$ cat config.mk
export PLATFORM = asap7
export DESIGN_NAME = store_monitor
export DESIGN_NICKNAME = d
export VERILOG_FILES = /design/src/rtl/store_monitor.sv
export SDC_FILE = /design/constraint.sdc
export NUM_CORES = 1
export LEC_CHECK = 0
export ABC_AREA = 0
export BUFFER_PORTS_ARGS = -buffer_cell BUFx2_ASAP7_75t_R
export CAP_MARGIN = 20
export CORE_MARGIN = 0.5
export CORE_UTILIZATION = 35
export CORNER = TC
export CTS_CLUSTER_SIZE = 25
export DETAILED_ROUTE_END_ITERATION = 7
export SETUP_SLACK_MARGIN = 50.0
export SLEW_MARGIN = 20
export SYNTH_ARGS = -nofsm -noshare
export SYNTH_HDL_FRONTEND = slang
export SYNTH_SLANG_ARGS = --single-unit
export TNS_END_PERCENT = 50
$ cat constraint.sdc
# times in ps, capacitances in fF
create_clock -name clk -period 1855 [get_ports clk]
set_input_delay 185.5 -clock clk [delete_from_list [all_inputs] [get_ports clk]]
set_output_delay 185.5 -clock clk [all_outputs]
set_load 2 [all_outputs]
$ cat src/rtl/store_monitor.sv
// store_monitor: watches CPU stores, declares pass on a programmed
// address/data match or fail on a RUN-cycle watchdog, and logs
// mismatching stores in a small FIFO that the host drains.
module store_monitor #(
    parameter logic [31:0] EXP_ADR   = 32'h0000_0012,
    parameter logic [31:0] EXP_DATA  = 32'h0000_00ff,
    parameter int          TIMEOUT   = 100,
    parameter int          LOG_DEPTH = 4
) (
    input  logic        clk,
    input  logic        reset,
    input  logic        memwrite,
    input  logic [31:0] dataadr,
    input  logic [31:0] writedata,
    input  logic        start,
    output logic        done,
    output logic        pass,
    output logic        fail,
    output logic [31:0] cycles,
    output logic [7:0]  store_count,
    output logic        log_valid,
    output logic [31:0] log_adr,
    output logic [31:0] log_data,
    input  logic        log_pop,
    output logic        log_overflow
);

    localparam int          PW         = (LOG_DEPTH > 1) ? $clog2(LOG_DEPTH) : 1;
    localparam int          CW         = PW + 1;
    localparam logic [31:0] TIMEOUT_M1 = 32'(TIMEOUT - 1);
    localparam logic [CW-1:0] DEPTH_C  = CW'(LOG_DEPTH);

    typedef enum logic [1:0] {
        ST_IDLE = 2'd0,
        ST_RUN  = 2'd1,
        ST_PASS = 2'd2,
        ST_FAIL = 2'd3
    } state_t;

    // Exact 32-bit equality on both fields of a store.
    function automatic logic is_match(input logic [31:0] adr, input logic [31:0] data);
        return (adr == EXP_ADR) && (data == EXP_DATA);
    endfunction

    state_t          state_r, state_s;
    logic [31:0]     cycles_r;
    logic [7:0]      store_count_r;
    logic            done_r, pass_r, fail_r;
    logic            overflow_r;
    logic            log_valid_r;
    logic [31:0]     log_adr_r, log_data_r;
    logic [63:0]     mem_r [LOG_DEPTH];
    logic [PW-1:0]   rd_r, wr_r, rd_s, wr_s;
    logic [CW-1:0]   count_r, count_s;
    logic [63:0]     head_s;
    logic            run_s, store_s, match_s, push_req_s, push_s, pop_s, full_s, drop_s;

    // Qualify stores and FIFO handshakes for this cycle.
    always_comb begin
        run_s      = (state_r == ST_RUN);
        match_s    = is_match(dataadr, writedata);
        store_s    = run_s && memwrite && !start;
        push_req_s = store_s && !match_s;
        pop_s      = log_pop && (count_r != '0);
        full_s     = (count_r == DEPTH_C);
        // A pop in the same cycle frees the slot the push needs.
        push_s     = push_req_s && (!full_s || pop_s);
        drop_s     = push_req_s && full_s && !pop_s;
    end

    // Next-state logic; a match beats the watchdog on the same edge.
    always_comb begin
        state_s = state_r;
        if (start) begin
            state_s = ST_RUN;
        end else begin
            case (state_r)
                ST_RUN: begin
                    if (store_s && match_s) begin
                        state_s = ST_PASS;
                    end else if (cycles_r == TIMEOUT_M1) begin
                        state_s = ST_FAIL;
                    end else begin
                        state_s = ST_RUN;
                    end
                end
                ST_IDLE: state_s = ST_IDLE;
                ST_PASS: state_s = ST_PASS;
                ST_FAIL: state_s = ST_FAIL;
                default: state_s = ST_IDLE;
            endcase
        end
    end

    // FIFO pointer/count update and the head entry as it will look after this edge.
    always_comb begin
        if (start) begin
            rd_s    = '0;
            wr_s    = '0;
            count_s = '0;
        end else begin
            rd_s    = rd_r + PW'(pop_s);
            wr_s    = wr_r + PW'(push_s);
            count_s = count_r + CW'(push_s) - CW'(pop_s);
        end
        // The entry being written becomes head when the FIFO would otherwise be empty.
        if (push_s && (wr_r == rd_s)) begin
            head_s = {dataadr, writedata};
        end else begin
            head_s = mem_r[rd_s];
        end
    end

    // Control state, counters and all registered outputs.
    always_ff @(posedge clk or posedge reset) begin
        if (reset) begin
            state_r       <= ST_IDLE;
            cycles_r      <= 32'd0;
            store_count_r <= 8'd0;
            done_r        <= 1'b0;
            pass_r        <= 1'b0;
            fail_r        <= 1'b0;
            overflow_r    <= 1'b0;
            rd_r          <= '0;
            wr_r          <= '0;
            count_r       <= '0;
            log_valid_r   <= 1'b0;
            log_adr_r     <= 32'd0;
            log_data_r    <= 32'd0;
        end else begin
            state_r     <= state_s;
            pass_r      <= (state_s == ST_PASS);
            fail_r      <= (state_s == ST_FAIL);
            done_r      <= (state_s == ST_PASS) || (state_s == ST_FAIL);
            rd_r        <= rd_s;
            wr_r        <= wr_s;
            count_r     <= count_s;
            log_valid_r <= (count_s != '0);
            log_adr_r   <= head_s[63:32];
            log_data_r  <= head_s[31:0];
            if (start) begin
                cycles_r      <= 32'd0;
                store_count_r <= 8'd0;
                overflow_r    <= 1'b0;
            end else begin
                if (run_s) begin
                    cycles_r <= cycles_r + 32'd1;
                end
                if (store_s && (store_count_r != 8'hff)) begin
                    store_count_r <= store_count_r + 8'd1;
                end
                if (drop_s) begin
                    overflow_r <= 1'b1;
                end
            end
        end
    end

    // Mismatch log storage.
    always_ff @(posedge clk or posedge reset) begin
        if (reset) begin
            for (int i = 0; i < LOG_DEPTH; i++) begin
                mem_r[i] <= 64'd0;
            end
        end else if (push_s) begin
            mem_r[wr_r] <= {dataadr, writedata};
        end
    end

    assign done         = done_r;
    assign pass         = pass_r;
    assign fail         = fail_r;
    assign cycles       = cycles_r;
    assign store_count  = store_count_r;
    assign log_valid    = log_valid_r;
    assign log_adr      = log_adr_r;
    assign log_data     = log_data_r;
    assign log_overflow = overflow_r;

endmodule
---- Word-level counts from Yosys, hierarchy flattened ----
Index checks and enable logic that the tools add are counted.
word-level totals
  register bits after elaboration ......... 374
  word-level logic and storage cells ...... 83
  input port bits ......................... 69
  output and inout port bits .............. 109
cells by class
  multiplexer cells ....................... 20
  bitwise logic cells ..................... 2
  reductions and logical operators ........ 24
  equal/unequal tests ..................... 11
  magnitude comparators ................... 3
  add/subtract/negate cells ............... 6
operators by type and width
  cell                     number
  $bwmux W256              1
  $mux W64                 4
  $bmux W64 S2             1
  $demux W64 S2            1
  $mux W32                 2
  $add A32 B1 Y32 const B  1
  $eq A32 B5 Y1 const B    1
  $eq A32 B7 Y1 const B    1
  $eq A32 B8 Y1 const B    1
  $mux W8                  2
  $logic_and A1 B1 Y1      12
  $mux W2                  5
  $add A8 B1 Y8 const B    1
  $eq A2 B2 Y1 const B     4
  $ne A8 B8 Y1 const B     1
  $pmux W2 S4              1
  $ge A3 B3 Y1 const B     2
  $not A2 Y3               2
  $reduce_bool A2 Y1       3
  $reduce_bool A3 Y1       2
  $add A2 B1 Y2            2
  $logic_not A1 Y1         4
  $add A3 B1 Y3            1
  $eq A3 B3 Y1 const B     1
  other kinds (8)          10

---- Depth between registers and ports, before layout ----
Gate-level depths: netlist of run 1.
  depth in word-level cells ............... 9
  gate-level depth with buffers ........... 12
  gate-level depth less buffers ........... 11

---- Least setup slack after synthesis of run 1 ----
OpenSTA, ideal clock, no wires.
  path kind ............................... input to register
  start point ............................. in dataadr[22]
  end point ............................... reg log_valid_r, in the netlist log_valid
  library setup time ...................... 8.2 ps
  slack ................................... 1,276.7 ps
  buffers on the path ..................... 1
  required time ........................... 1,846.8 ps
  cell stages on the path ................. 12
  data arrival time ....................... 570.1 ps
  cell sequence ........................... OR4x1 -> OR5x1 -> OR4x1 -> OA21x2 -> OR2x2 -> BUFx2 -> AOI21x1 -> FAx1 -> XNOR2x2 -> XNOR2x2 -> AO21x1 -> OR5x1
between the ends
  longest elaborated chain between the ends .. 9
ends and longest elaborated chain
  element               line  source
  start, declared       13    input logic [31:0] dataadr,
  $eq A32 B5 Y1         42    return (adr == EXP_ADR) && (data == EXP_DATA);
  $logic_and A1 B1 Y1   42
  $logic_not A1 Y1      63    push_req_s = store_s && !match_s;
  $logic_and A1 B1 Y1   63
  $logic_and A1 B1 Y1   67    push_s = push_req_s && (!full_s || pop_s);
  $add A3 B1 Y3         104   count_s = count_r + CW'(push_s) - CW'(pop_s);
  $sub A3 B1 Y3         104
  $mux W3               97    if (start) begin
  $reduce_bool A3 Y1    138   log_valid_r <= (count_s != '0);
  end signal, assigned  138
  end, declared         50    logic log_valid_r;
No other way between the ends.
A chain may end at the register's enable or synchronous reset.

---- Worst setup path in the final report of run 1 ----
  start point ............................. in dataadr[22]
  end point ............................... reg mem_r[178] (netlist name)
between the ends
  longest elaborated chain between the ends .. 5
ends and longest elaborated chain
  element                        line  source
  $eq A32 B5 Y1                  42
  $logic_and A1 B1 Y1            42
  $logic_not A1 Y1               63
  $logic_and A1 B1 Y1            63
  $logic_and A1 B1 Y1            67
  end signal, assigned by index  166   mem_r[wr_r] <= {dataadr, writedata};
  end, declared                  52    logic [63:0] mem_r [LOG_DEPTH];
No other way between the ends.

==> results of run 1 <==
cells in the final DEF, fill, tap and decap left out, drive strengths merged, types with 14 or more instances in the layout:
master / n
AOI21: 77
BUF: 236
AND3: 30
TIEHI: 373
OA21: 317
INV: 253
XNOR2: 20
OR3: 82
NOR2: 18
NAND2: 337
OR5: 14
DFFASRHQN: 373
AO21: 124
OR4: 31
AND2: 21
AO32: 65
worst max-delay path, cell delays in order:
cell and delay (ps):
BUFx2_ASAP7_75t_R 23, OR4x1_ASAP7_75t_R 51, OR5x1_ASAP7_75t_R 50, OR4x1_ASAP7_75t_R 53, OA211x2_ASAP7_75t_R 74, BUFx12_ASAP7_75t_R 53, NAND2x2_ASAP7_75t_R 68, BUFx3_ASAP7_75t_R 82
OA21x2_ASAP7_75t_R 41
state kept, by name (all words and copies together), names as in the netlist, 2 cells and up:
| register | cells |
|---|---|
| count_r | 3 |
| cycles | 32 |
| log_adr | 32 |
| log_data | 32 |
| mem_r | 256 |
| rd_r | 2 |
| store_count | 8 |
| wr_r | 2 |
per-layer routing:
metal,GRT usage,vias to the layer above,share of wire
M7,0,-,0
M6,0,0,0
M5,0.0184,0,0.033
M4,0.0187,155,0.086
M3,0.186,1150,0.49
M2,0.224,11524,0.39
M1,-,7034,-
cell type report:
cell class	instances	share of cell area
clock buffers	35	0.0282
well taps	263	0.0240
inverters	248	0.0345
repair buffers	201	0.0495
tie cells	373	0.0511
clock inverters	6	0.00251
flip-flops and latches	373	0.443
multi-input cells	1191	0.367
Yosys cell counts, types with 20 or more instances:
| master | instances | area (µm²) |
|---|---|---|
| DFFASRHQNx1_ASAP7_75t_R | 373 | 141 |
| NAND2x1_ASAP7_75t_R | 335 | 29.3 |
| OA21x2_ASAP7_75t_R | 317 | 32.4 |
| INVx1_ASAP7_75t_R | 248 | 10.8 |
| AO21x1_ASAP7_75t_R | 124 | 10.8 |
| BUFx2_ASAP7_75t_R | 113 | 8.24 |
| OR3x1_ASAP7_75t_R | 82 | 7.17 |
| AOI21x1_ASAP7_75t_R | 77 | 8.98 |
| AO32x1_ASAP7_75t_R | 65 | 7.58 |
| OR4x1_ASAP7_75t_R | 31 | 3.16 |
| AND3x1_ASAP7_75t_R | 30 | 2.62 |
| AND2x2_ASAP7_75t_R | 21 | 1.84 |
| XNOR2x2_ASAP7_75t_R | 20 | 3.21 |
logic make-up (layout without fill, tap and decap cells):
| group | Yosys count | after routing | synth area share |
|---|---|---|---|
| AO/OA/AOI/OAI | 605 | 605 | 0.221 |
| AND/OR/NAND/NOR | 565 | 565 | 0.180 |
| flip-flops | 373 | 373 | 0.498 |
| XOR/XNOR | 20 | 20 | 0.0113 |
| buffers and inverters | 391 | 490 | 0.0888 |
| other | 1 | 373 | 0.000154 |
| adder cells (fa/ha/maj) | 1 | 1 | 0.000719 |
metrics by stage:
| step | worst slack, ps | utilization | instances |
|---|---|---|---|
| floorplan | 632 | - | 2328 |
| global placement | 1073 | 0.383 | 2646 |
| detailed placement | 1067 | 0.383 | 2646 |
| CTS | 1166 | 0.395 | 2687 |
| global route | 1203 | 0.396 | 2690 |
| finish | 1212 | 0.396 | 2690 |
worst paths after layout:
path | startpoint | endpoint | cells past startpoint
setup / recovery | dataadr[22] | mem_r[178] | 9
hold / removal | mem_r[35] | mem_r[35] | 1
setup reg to reg | count_r[0] | mem_r[167] | 8
hold reg to reg | mem_r[35] | mem_r[35] | 1
max in group asynchronous | reset | mem_r[93] | 4
min in group asynchronous | reset | log_adr[17] | 2
where the power goes:
group | internal (mW) | total, mW | switching (mW)
logic | 0.170 | 0.319 | 0.149
registers | 0.317 | 0.368 | 0.0504
clock network | 0.103 | 0.191 | 0.0878
==> flow_summary.json, run 1 <==
{
  "cts.hold.buffers_added": 0,
  "drt_wl_total_um": 6700,
  "clock_tree_from_tritoncts": "built",
  "rsz_0062_raised_after_global_routing": "false",
  "post_drt_via_cell_ratio": 7.38,
  "drt_first_iter_violations": 498,
  "timing_hold_violations_final": 0,
  "cts_buffer_depth": 3,
  "power.density_nw_per_um2": 2750,
  "m4WireLength_um": 579,
  "cts_htree_levels": 1,
  "gp_congestion": 0.542,
  "holdCritPathClass": "reg -> reg",
  "maxSlewHeadroom": 0.273,
  "numPortBuffers": 177,
  "syn_to_final_growth_pct": 12.5,
  "post_cts_resize_count": 0,
  "grt_overflow_total": 0,
  "nFillCells": 3859,
  "final_net_count": 2481,
  "final-setup-viol-count": 0,
  "design_power_total_mw": 0.878,
  "post-route-cell-area_um2": 319,
  "avgRoutedWirePerCell_um": 2.49,
  "drive_above_1_share": 0.257,
  "worstSetupPathType": "in -> reg",
  "wl_m2_um": 2640,
  "grt_first_pass_wirelength_um": 10200,
  "finalMaxSlewViolations": 0,
  "timing.critical_path.to_type": "register",
  "final_hold_slack_ps": 59.6,
  "multiInputGateArea_um2": 117,
  "dr_total_vias": 19863,
  "row_count": 105,
  "number_of_standard_cells_after_synthesis": 1956,
  "core_area_um2": 805,
  "wl_m3_um": 3260,
  "share_of_the_clock_period_used_by_the_worst_path_after_layout": 0.347,
  "starting_utilization_of_the_core_area": 0.352,
  "die_height_um": 29.5,
  "leakage_power_nw": 221,
  "post-cts-setup-buffers": 0,
  "finClkSkew_ps": 10.2,
  "dpl-instance-area_um2": 308,
  "post_synth_instance_area_um2": 284,
  "dr.pass1.iters": 4,
  "ys_types": 32,
  "synth.yosys.warnings": 1,
  "max_cap_viol_count": 0,
  "design.portCount": 178,
  "number_of_register_bits_inferred_by_synthesis": 373,
  "synthesis.area_per_instance_um2": 0.145,
  "antennaDiodeCount": 0,
  "clk_pin_slew_ps": 17,
  "critPathArrivalTime_ps": 714,
  "globalRouteTotalUtil": 0.0915,
  "path_max_fanout": 35,
  "numCtsBuffers": 23,
  "ys_seq_area_frac": 0.498,
  "timing.setup.tns_ps": 0,
  "finalCriticalPeriod_ps": 643,
  "critical_path_required_ps": 1926,
  "cts_root_buf": "BUFx8_ASAP7_75t_R",
  "yosys_most_used_dff": "DFFASRHQNx1_ASAP7_75t_R",
  "vdd_drop_max_v": 0.00109,
  "fmax_mhz": 1550,
  "grt_max_degree": 129,
  "clock_sinks": 373,
  "detail-route-antenna-nets": 0,
  "die-width_um": 29.5,
  "tightest_slew_ps": 233,
  "ff_latch_area_um2": 141,
  "die_area_um2": 869,
  "insertion_delay_ps": 96,
  "async_flop_share": 1.00,
  "detailed_place_hpwl_um": 4030,
  "register_to_register_setup_slack_ps": 1299,
  "via_count_of_the_first_global_routing_pass": 18150,
  "run_status": "finished clean",
  "drc": 0,
  "worst_setup_path_start_kind": "input port"
}
Power figures use the tool's default switching activity.
==> run 2: changes to the inputs <==
==> constraint.sdc (replaced) <==
# times in ps, capacitances in fF
create_clock -name clk -period 540 [get_ports clk]
set_input_delay 54 -clock clk [delete_from_list [all_inputs] [get_ports clk]]
set_output_delay 54 -clock clk [all_outputs]
set_load 2 [all_outputs]
==> run 2 against run 1 <==
Non-clock buffer count grew 86. First-iteration DRC count shrank 20%. Sequential share of layout area is 0.85 points lower. Critical path type is now reg -> reg. Largest power group unchanged.
==> flow_summary.json, run 2 (synthesized netlist as in run 1, its figures left out) <==
{
  "numPortBuffers": 177,
  "timing.hold.worst_endpoint": "mem_r[209]",
  "finClkSkew_ps": 9.92,
  "finalNonFillerCells": 2775,
  "cts.hold.buffers_added": 75,
  "worstSetupPathType": "reg -> reg",
  "detail-route-antenna-nets": 0,
  "syn_to_final_growth_pct": 14.7,
  "max_cap_viol_count": 0,
  "globalRouteTotalUtil": 0.0938,
  "timing.critical_path.to_type": "register",
  "critical_path_required_ps": 626,
  "cts_htree_levels": 1,
  "share_of_the_clock_period_used_by_the_worst_path_after_layout": 0.805,
  "cts_buffer_depth": 3,
  "finalCriticalPeriod_ps": 435,
  "antennaDiodeCount": 0,
  "post-cts-setup-buffers": 0,
  "tightest_slew_ps": 223,
  "die_height_um": 29.5,
  "core_area_um2": 805,
  "final-setup-viol-count": 0,
  "dp.cells": 2658,
  "final_hold_slack_ps": 4.77,
  "avgRoutedWirePerCell_um": 2.47,
  "die-width_um": 29.5,
  "worst_setup_slack_after_placement_ps": 52.9,
  "numCtsBuffers": 23,
  "starting_utilization_of_the_core_area": 0.352,
  "insertion_delay_ps": 96,
  "register_to_register_setup_slack_ps": 105,
  "worst_setup_path_start_kind": "register",
  "leakage_power_nw": 229,
  "dr.pass1.iters": 4,
  "largest_register_ffs": 256,
  "cts_root_buf": "BUFx8_ASAP7_75t_R",
  "critPathArrivalTime_ps": 521,
  "m4WireLength_um": 593,
  "run_status": "finished clean",
  "timing.setup.tns_ps": 0,
  "drt_first_iter_violations": 397,
  "layout_setup_ws_ps": 105,
  "grt_max_degree": 141,
  "rr_startpoint": "state_r[0]",
  "die_area_um2": 869,
  "power.density_nw_per_um2": 9190,
  "grt_overflow_total": 0,
  "final_cell_mix": "DFFASRHQNx1_ASAP7_75t_R, TIEHIx1_ASAP7_75t_R, NAND2x1_ASAP7_75t_R, OA21x2_ASAP7_75t_R, BUFx2_ASAP7_75t_R",
  "clock_sinks": 373,
  "drc": 0,
  "gp_congestion": 0.542,
  "design_power_total_mw": 2.99,
  "row_count": 105,
  "design.portCount": 178,
  "fin_util": 0.404,
  "wl_m3_um": 3400,
  "worstHoldPathCells": 3,
  "path_max_fanout": 6,
  "via_count_of_the_first_global_routing_pass": 18560,
  "final_net_count": 2567,
  "fmax_mhz": 2300,
  "drt_wl_total_um": 6850,
  "r2r.worst_path.cells": 11,
  "clock_tree_from_tritoncts": "built",
  "detailed_place_hpwl_um": 4080,
  "wl_m2_um": 2670,
  "r2r_end": "log_valid",
  "clk_pin_slew_ps": 19,
  "rsz_0062_raised_after_global_routing": "false",
  "dr_total_vias": 20137,
  "dpl-instance-area_um2": 310,
  "post_cts_resize_count": 0,
  "grt_first_pass_wirelength_um": 10400,
  "maxSlewHeadroom": 0.304,
  "vdd_drop_max_v": 0.00422,
  "post_drt_via_cell_ratio": 7.26,
  "post-route-cell-area_um2": 325,
  "holdCritPathClass": "in -> reg",
  "regMostFlops": "mem_r",
  "drive_above_1_share": 0.282,
  "timing_hold_violations_final": 0,
  "holdCritStartpoint": "writedata[17]",
  "finalMaxSlewViolations": 0
}
==> run 2: cell type report <==
| class | instances | area, µm² |
|---|---|---|
| Fill cell | 3918 | 480 |
| Tie cell | 373 | 16.3 |
| Sequential cell | 373 | 141 |
| Timing Repair Buffer | 287 | 22.8 |
| Inverter | 248 | 11.1 |
| Tap cell | 263 | 7.67 |
| Multi-Input combinational cell | 1191 | 117 |
| Clock inverter | 7 | 0.656 |
| Clock buffer | 33 | 8.27 |
==> run 2: how the worst max path moves through the flow <==
stage	from	end	slack, ps
6_report	state_r[0]	log_valid	105
5_1_grt	state_r[0]	log_valid	96
4_1_cts	state_r[0]	log_valid	105
3_5_place_dp	dataadr[22]	log_valid	53
3_3_place_gp	dataadr[22]	log_valid	57
2_1_floorplan	dataadr[22]	log_valid	93
==> run 2: metal layers <==
metal,GRT usage,up-vias,part of all wire
M1,-,7205,-
M7,0,-,0
M4,0.0158,144,0.087
M2,0.229,11578,0.39
M6,0,0,0
M5,0.0161,2,0.026
M3,0.196,1208,0.50
==> run 2: where the power goes <==
group / switching [mW] / total (mW) / internal [mW]
combinational: 0.517 / 1.11 / 0.592
clock: 0.298 / 0.621 / 0.324
sequential: 0.171 / 1.26 / 1.09
total: 0.985 / 2.99 / 2.01
==> run 2: critical path: stages (launching register included) <==
cell	delay, ps
DFFASRHQNx1_ASAP7_75t_R	79
INVx1_ASAP7_75t_R	33
AND4x1_ASAP7_75t_R	57
AND2x2_ASAP7_75t_R	32
OA21x2_ASAP7_75t_R	29
NAND2x1_ASAP7_75t_R	13
AOI21x1_ASAP7_75t_R	17
FAx1_ASAP7_75t_R	25
XNOR2x2_ASAP7_75t_R	35
XNOR2x2_ASAP7_75t_R	36
AO21x1_ASAP7_75t_R	20
OR5x1_ASAP7_75t_R	47
==> run 3: changes to the inputs <==
==> constraint.sdc (replaced) <==
# times in ps, capacitances in fF
create_clock -name clk -period 430 [get_ports clk]
set_input_delay 43 -clock clk [delete_from_list [all_inputs] [get_ports clk]]
set_output_delay 43 -clock clk [all_outputs]
set_load 2 [all_outputs]
==> run 3 against run 2 <==
Sequential power rose by 25%. Largest cell class unchanged. Non-clock buffer count rose by 103. Via count rose by 3.6%. Wire length rose by 3.5%. Clock skew rose by 2.9 ps. Combinational power rose by 29%. Critical path depth fell by 4. Sequential share of layout area fell by 1.5 points. First-iteration DRC count rose by 2.5%. Clock power rose by 34%. Clock-buffer cell count rose by 4. Cell count rose by 3.8%.
==> flow_summary.json, run 3 (synthesized netlist as in run 1, its figures left out) <==
{
  "run_status": "finished clean",
  "worst_setup_path_start_kind": "register",
  "share_of_the_clock_period_used_by_the_worst_path_after_layout": 0.900,
  "timing.hold.worst_endpoint": "mem_r[8]",
  "timing_hold_violations_final": 0,
  "power.density_nw_per_um2": 11400,
  "insertion_delay_ps": 99,
  "worstPathCellList": "INVx1, OR4x1, BUFx3, NAND2x1, AO211x2, BUFx10, OA21x2",
  "clock_tree_from_tritoncts": "built",
  "power.share.combinational": 0.372,
  "leakage_power_nw": 250,
  "core_area_um2": 805,
  "grt_overflow_total": 0,
  "fin_util": 0.419,
  "maxSlewHeadroom": 0.367,
  "grt_max_degree": 130,
  "critPathArrivalTime_ps": 458,
  "worstHoldPathCells": 3,
  "clkPwrFrac": 0.216,
  "path_max_fanout": 90,
  "drt_first_iter_violations": 407,
  "cts_root_buf": "BUFx8_ASAP7_75t_R",
  "clk_pin_slew_ps": 18,
  "syn_to_final_growth_pct": 18.8,
  "drt_wl_total_um": 7090,
  "cts_buffer_depth": 3,
  "drc": 0,
  "worstSetupPathType": "reg -> reg",
  "rr_startpoint": "count_r[1]",
  "post_drt_via_cell_ratio": 7.24,
  "layout_setup_ws_ps": 43.2,
  "r2r.worst_path.cells": 7,
  "p_sw_frac": 0.327,
  "max_cap_viol_count": 0,
  "post-route-cell-area_um2": 337,
  "final_cell_mix": "DFFASRHQNx1_ASAP7_75t_R, TIEHIx1_ASAP7_75t_R, NAND2x1_ASAP7_75t_R, OA21x2_ASAP7_75t_R, BUFx2_ASAP7_75t_R",
  "total_switching_power_mw": 1.26,
  "r2r_end": "mem_r[216]",
  "register_to_register_setup_slack_ps": 43,
  "dr.pass1.iters": 4,
  "final_hold_slack_ps": 5.02,
  "via_count_of_the_first_global_routing_pass": 18774,
  "internal-power_mw": 2.59,
  "critical_path_required_ps": 501,
  "crit_path_top_delay_cell": "DFFASRHQNx1_ASAP7_75t_R",
  "globalRouteTotalUtil": 0.0966,
  "critical-path-max-stage-delay_ps": 77,
  "starting_utilization_of_the_core_area": 0.352,
  "drive_above_1_share": 0.312,
  "vdd_drop_max_v": 0.00426,
  "cts_htree_levels": 1,
  "finalMaxSlewViolations": 0,
  "tightest_slew_ps": 203,
  "die_height_um": 29.5,
  "worst_setup_slack_after_placement_ps": -45.9,
  "clock_sinks": 373,
  "numPortBuffers": 177,
  "detailed_place_hpwl_um": 4370,
  "final_net_count": 2671,
  "share_seq_of_total_power": 0.411,
  "grt_first_pass_wirelength_um": 10600,
  "holdCritStartpoint": "writedata[8]",
  "largest_register_ffs": 256,
  "avgRoutedWirePerCell_um": 2.46,
  "timing.setup.tns_ps": 0,
  "timing.critical_path.to_type": "register",
  "finClkSkew_ps": 12.8,
  "antennaDiodeCount": 0,
  "gp_congestion": 0.547,
  "die-width_um": 29.5,
  "finalCriticalPeriod_ps": 387,
  "dpl-instance-area_um2": 319,
  "numCtsBuffers": 24,
  "design.portCount": 178,
  "regMostFlops": "mem_r",
  "dr_total_vias": 20867,
  "holdCritPathClass": "in -> reg",
  "row_count": 105,
  "fmax_mhz": 2590,
  "final-setup-viol-count": 0,
  "detail-route-antenna-nets": 0,
  "die_area_um2": 869,
  "rsz_0062_raised_after_global_routing": "true"
}
## run 3: metrics by stage
| stage | std cells | power (mW) |
|---|---|---|
| 3_3_place_gp | 2744 | 2.99 |
| 5_1_grt | 2881 | 3.98 |
| 2_1_floorplan | 2328 | 2.73 |
| 4_1_cts | 2868 | 3.85 |
| 6_report | 2881 | 3.85 |
| 3_5_place_dp | 2744 | 3.01 |
## run 3: cell type report
class	instances	area, µm²
Inverter	248	11.1
Multi-Input combinational cell	1191	117
Clock inverter	6	0.773
Tie cell	373	16.3
Timing Repair Buffer	390	33.5
Clock buffer	37	9.23
Sequential cell	373	141
Fill cell	4059	468
Tap cell	263	7.67
## run 3: worst max-delay path: cells and delay by family (launching register included)
kind,cells,cell delay [ps]
compound gates,2,81
buf+inv,3,79
flops,1,77
simple gates,2,66
## run 3: worst max path at each step
stage,startpoint,to,slack (ps),depth (start not counted)
6_report,count_r[1],mem_r[216],43,7
5_1_grt,cycles[1],cycles[26],48,6
4_1_cts,count_r[0],log_data[22],45,9
2_1_floorplan,dataadr[22],log_valid,-6,12
3_5_place_dp,dataadr[22],log_valid,-46,12
3_3_place_gp,dataadr[22],log_valid,-43,12
## run 3: routing by layer
layer / GRT usage / routed length, µm / vias up
M2: 0.242 / 2810 / 12082
M1: - / - / 7415
M4: 0.0160 / 636 / 148
M7: 0 / 0 / -
M5: 0.0131 / 132 / 0
M3: 0.200 / 3520 / 1222
M6: 0 / 0 / 0
## run 3: what timing repair did
action                                  in CTS  in global routing
hold buffers                                77                  0
hold endpoints to repair                   359                  0
pin swaps                                    2                  9
endpoints found under the setup margin      58                 61
resized for setup                            6                 10
setup buffers                                4                 11
gates cloned                                 0                  2
## run 3: power groups by stage
| stage | sequential, mW | clock [mW] | combinational, mW |
|---|---|---|---|
| 2_1_floorplan | 1.58 | 0 | 1.15 |
| 3_3_place_gp | 1.60 | 0 | 1.39 |
| 5_1_grt | 1.60 | 0.873 | 1.51 |
| 4_1_cts | 1.59 | 0.842 | 1.42 |
| 6_report | 1.58 | 0.833 | 1.43 |
| 3_5_place_dp | 1.61 | 0 | 1.40 |
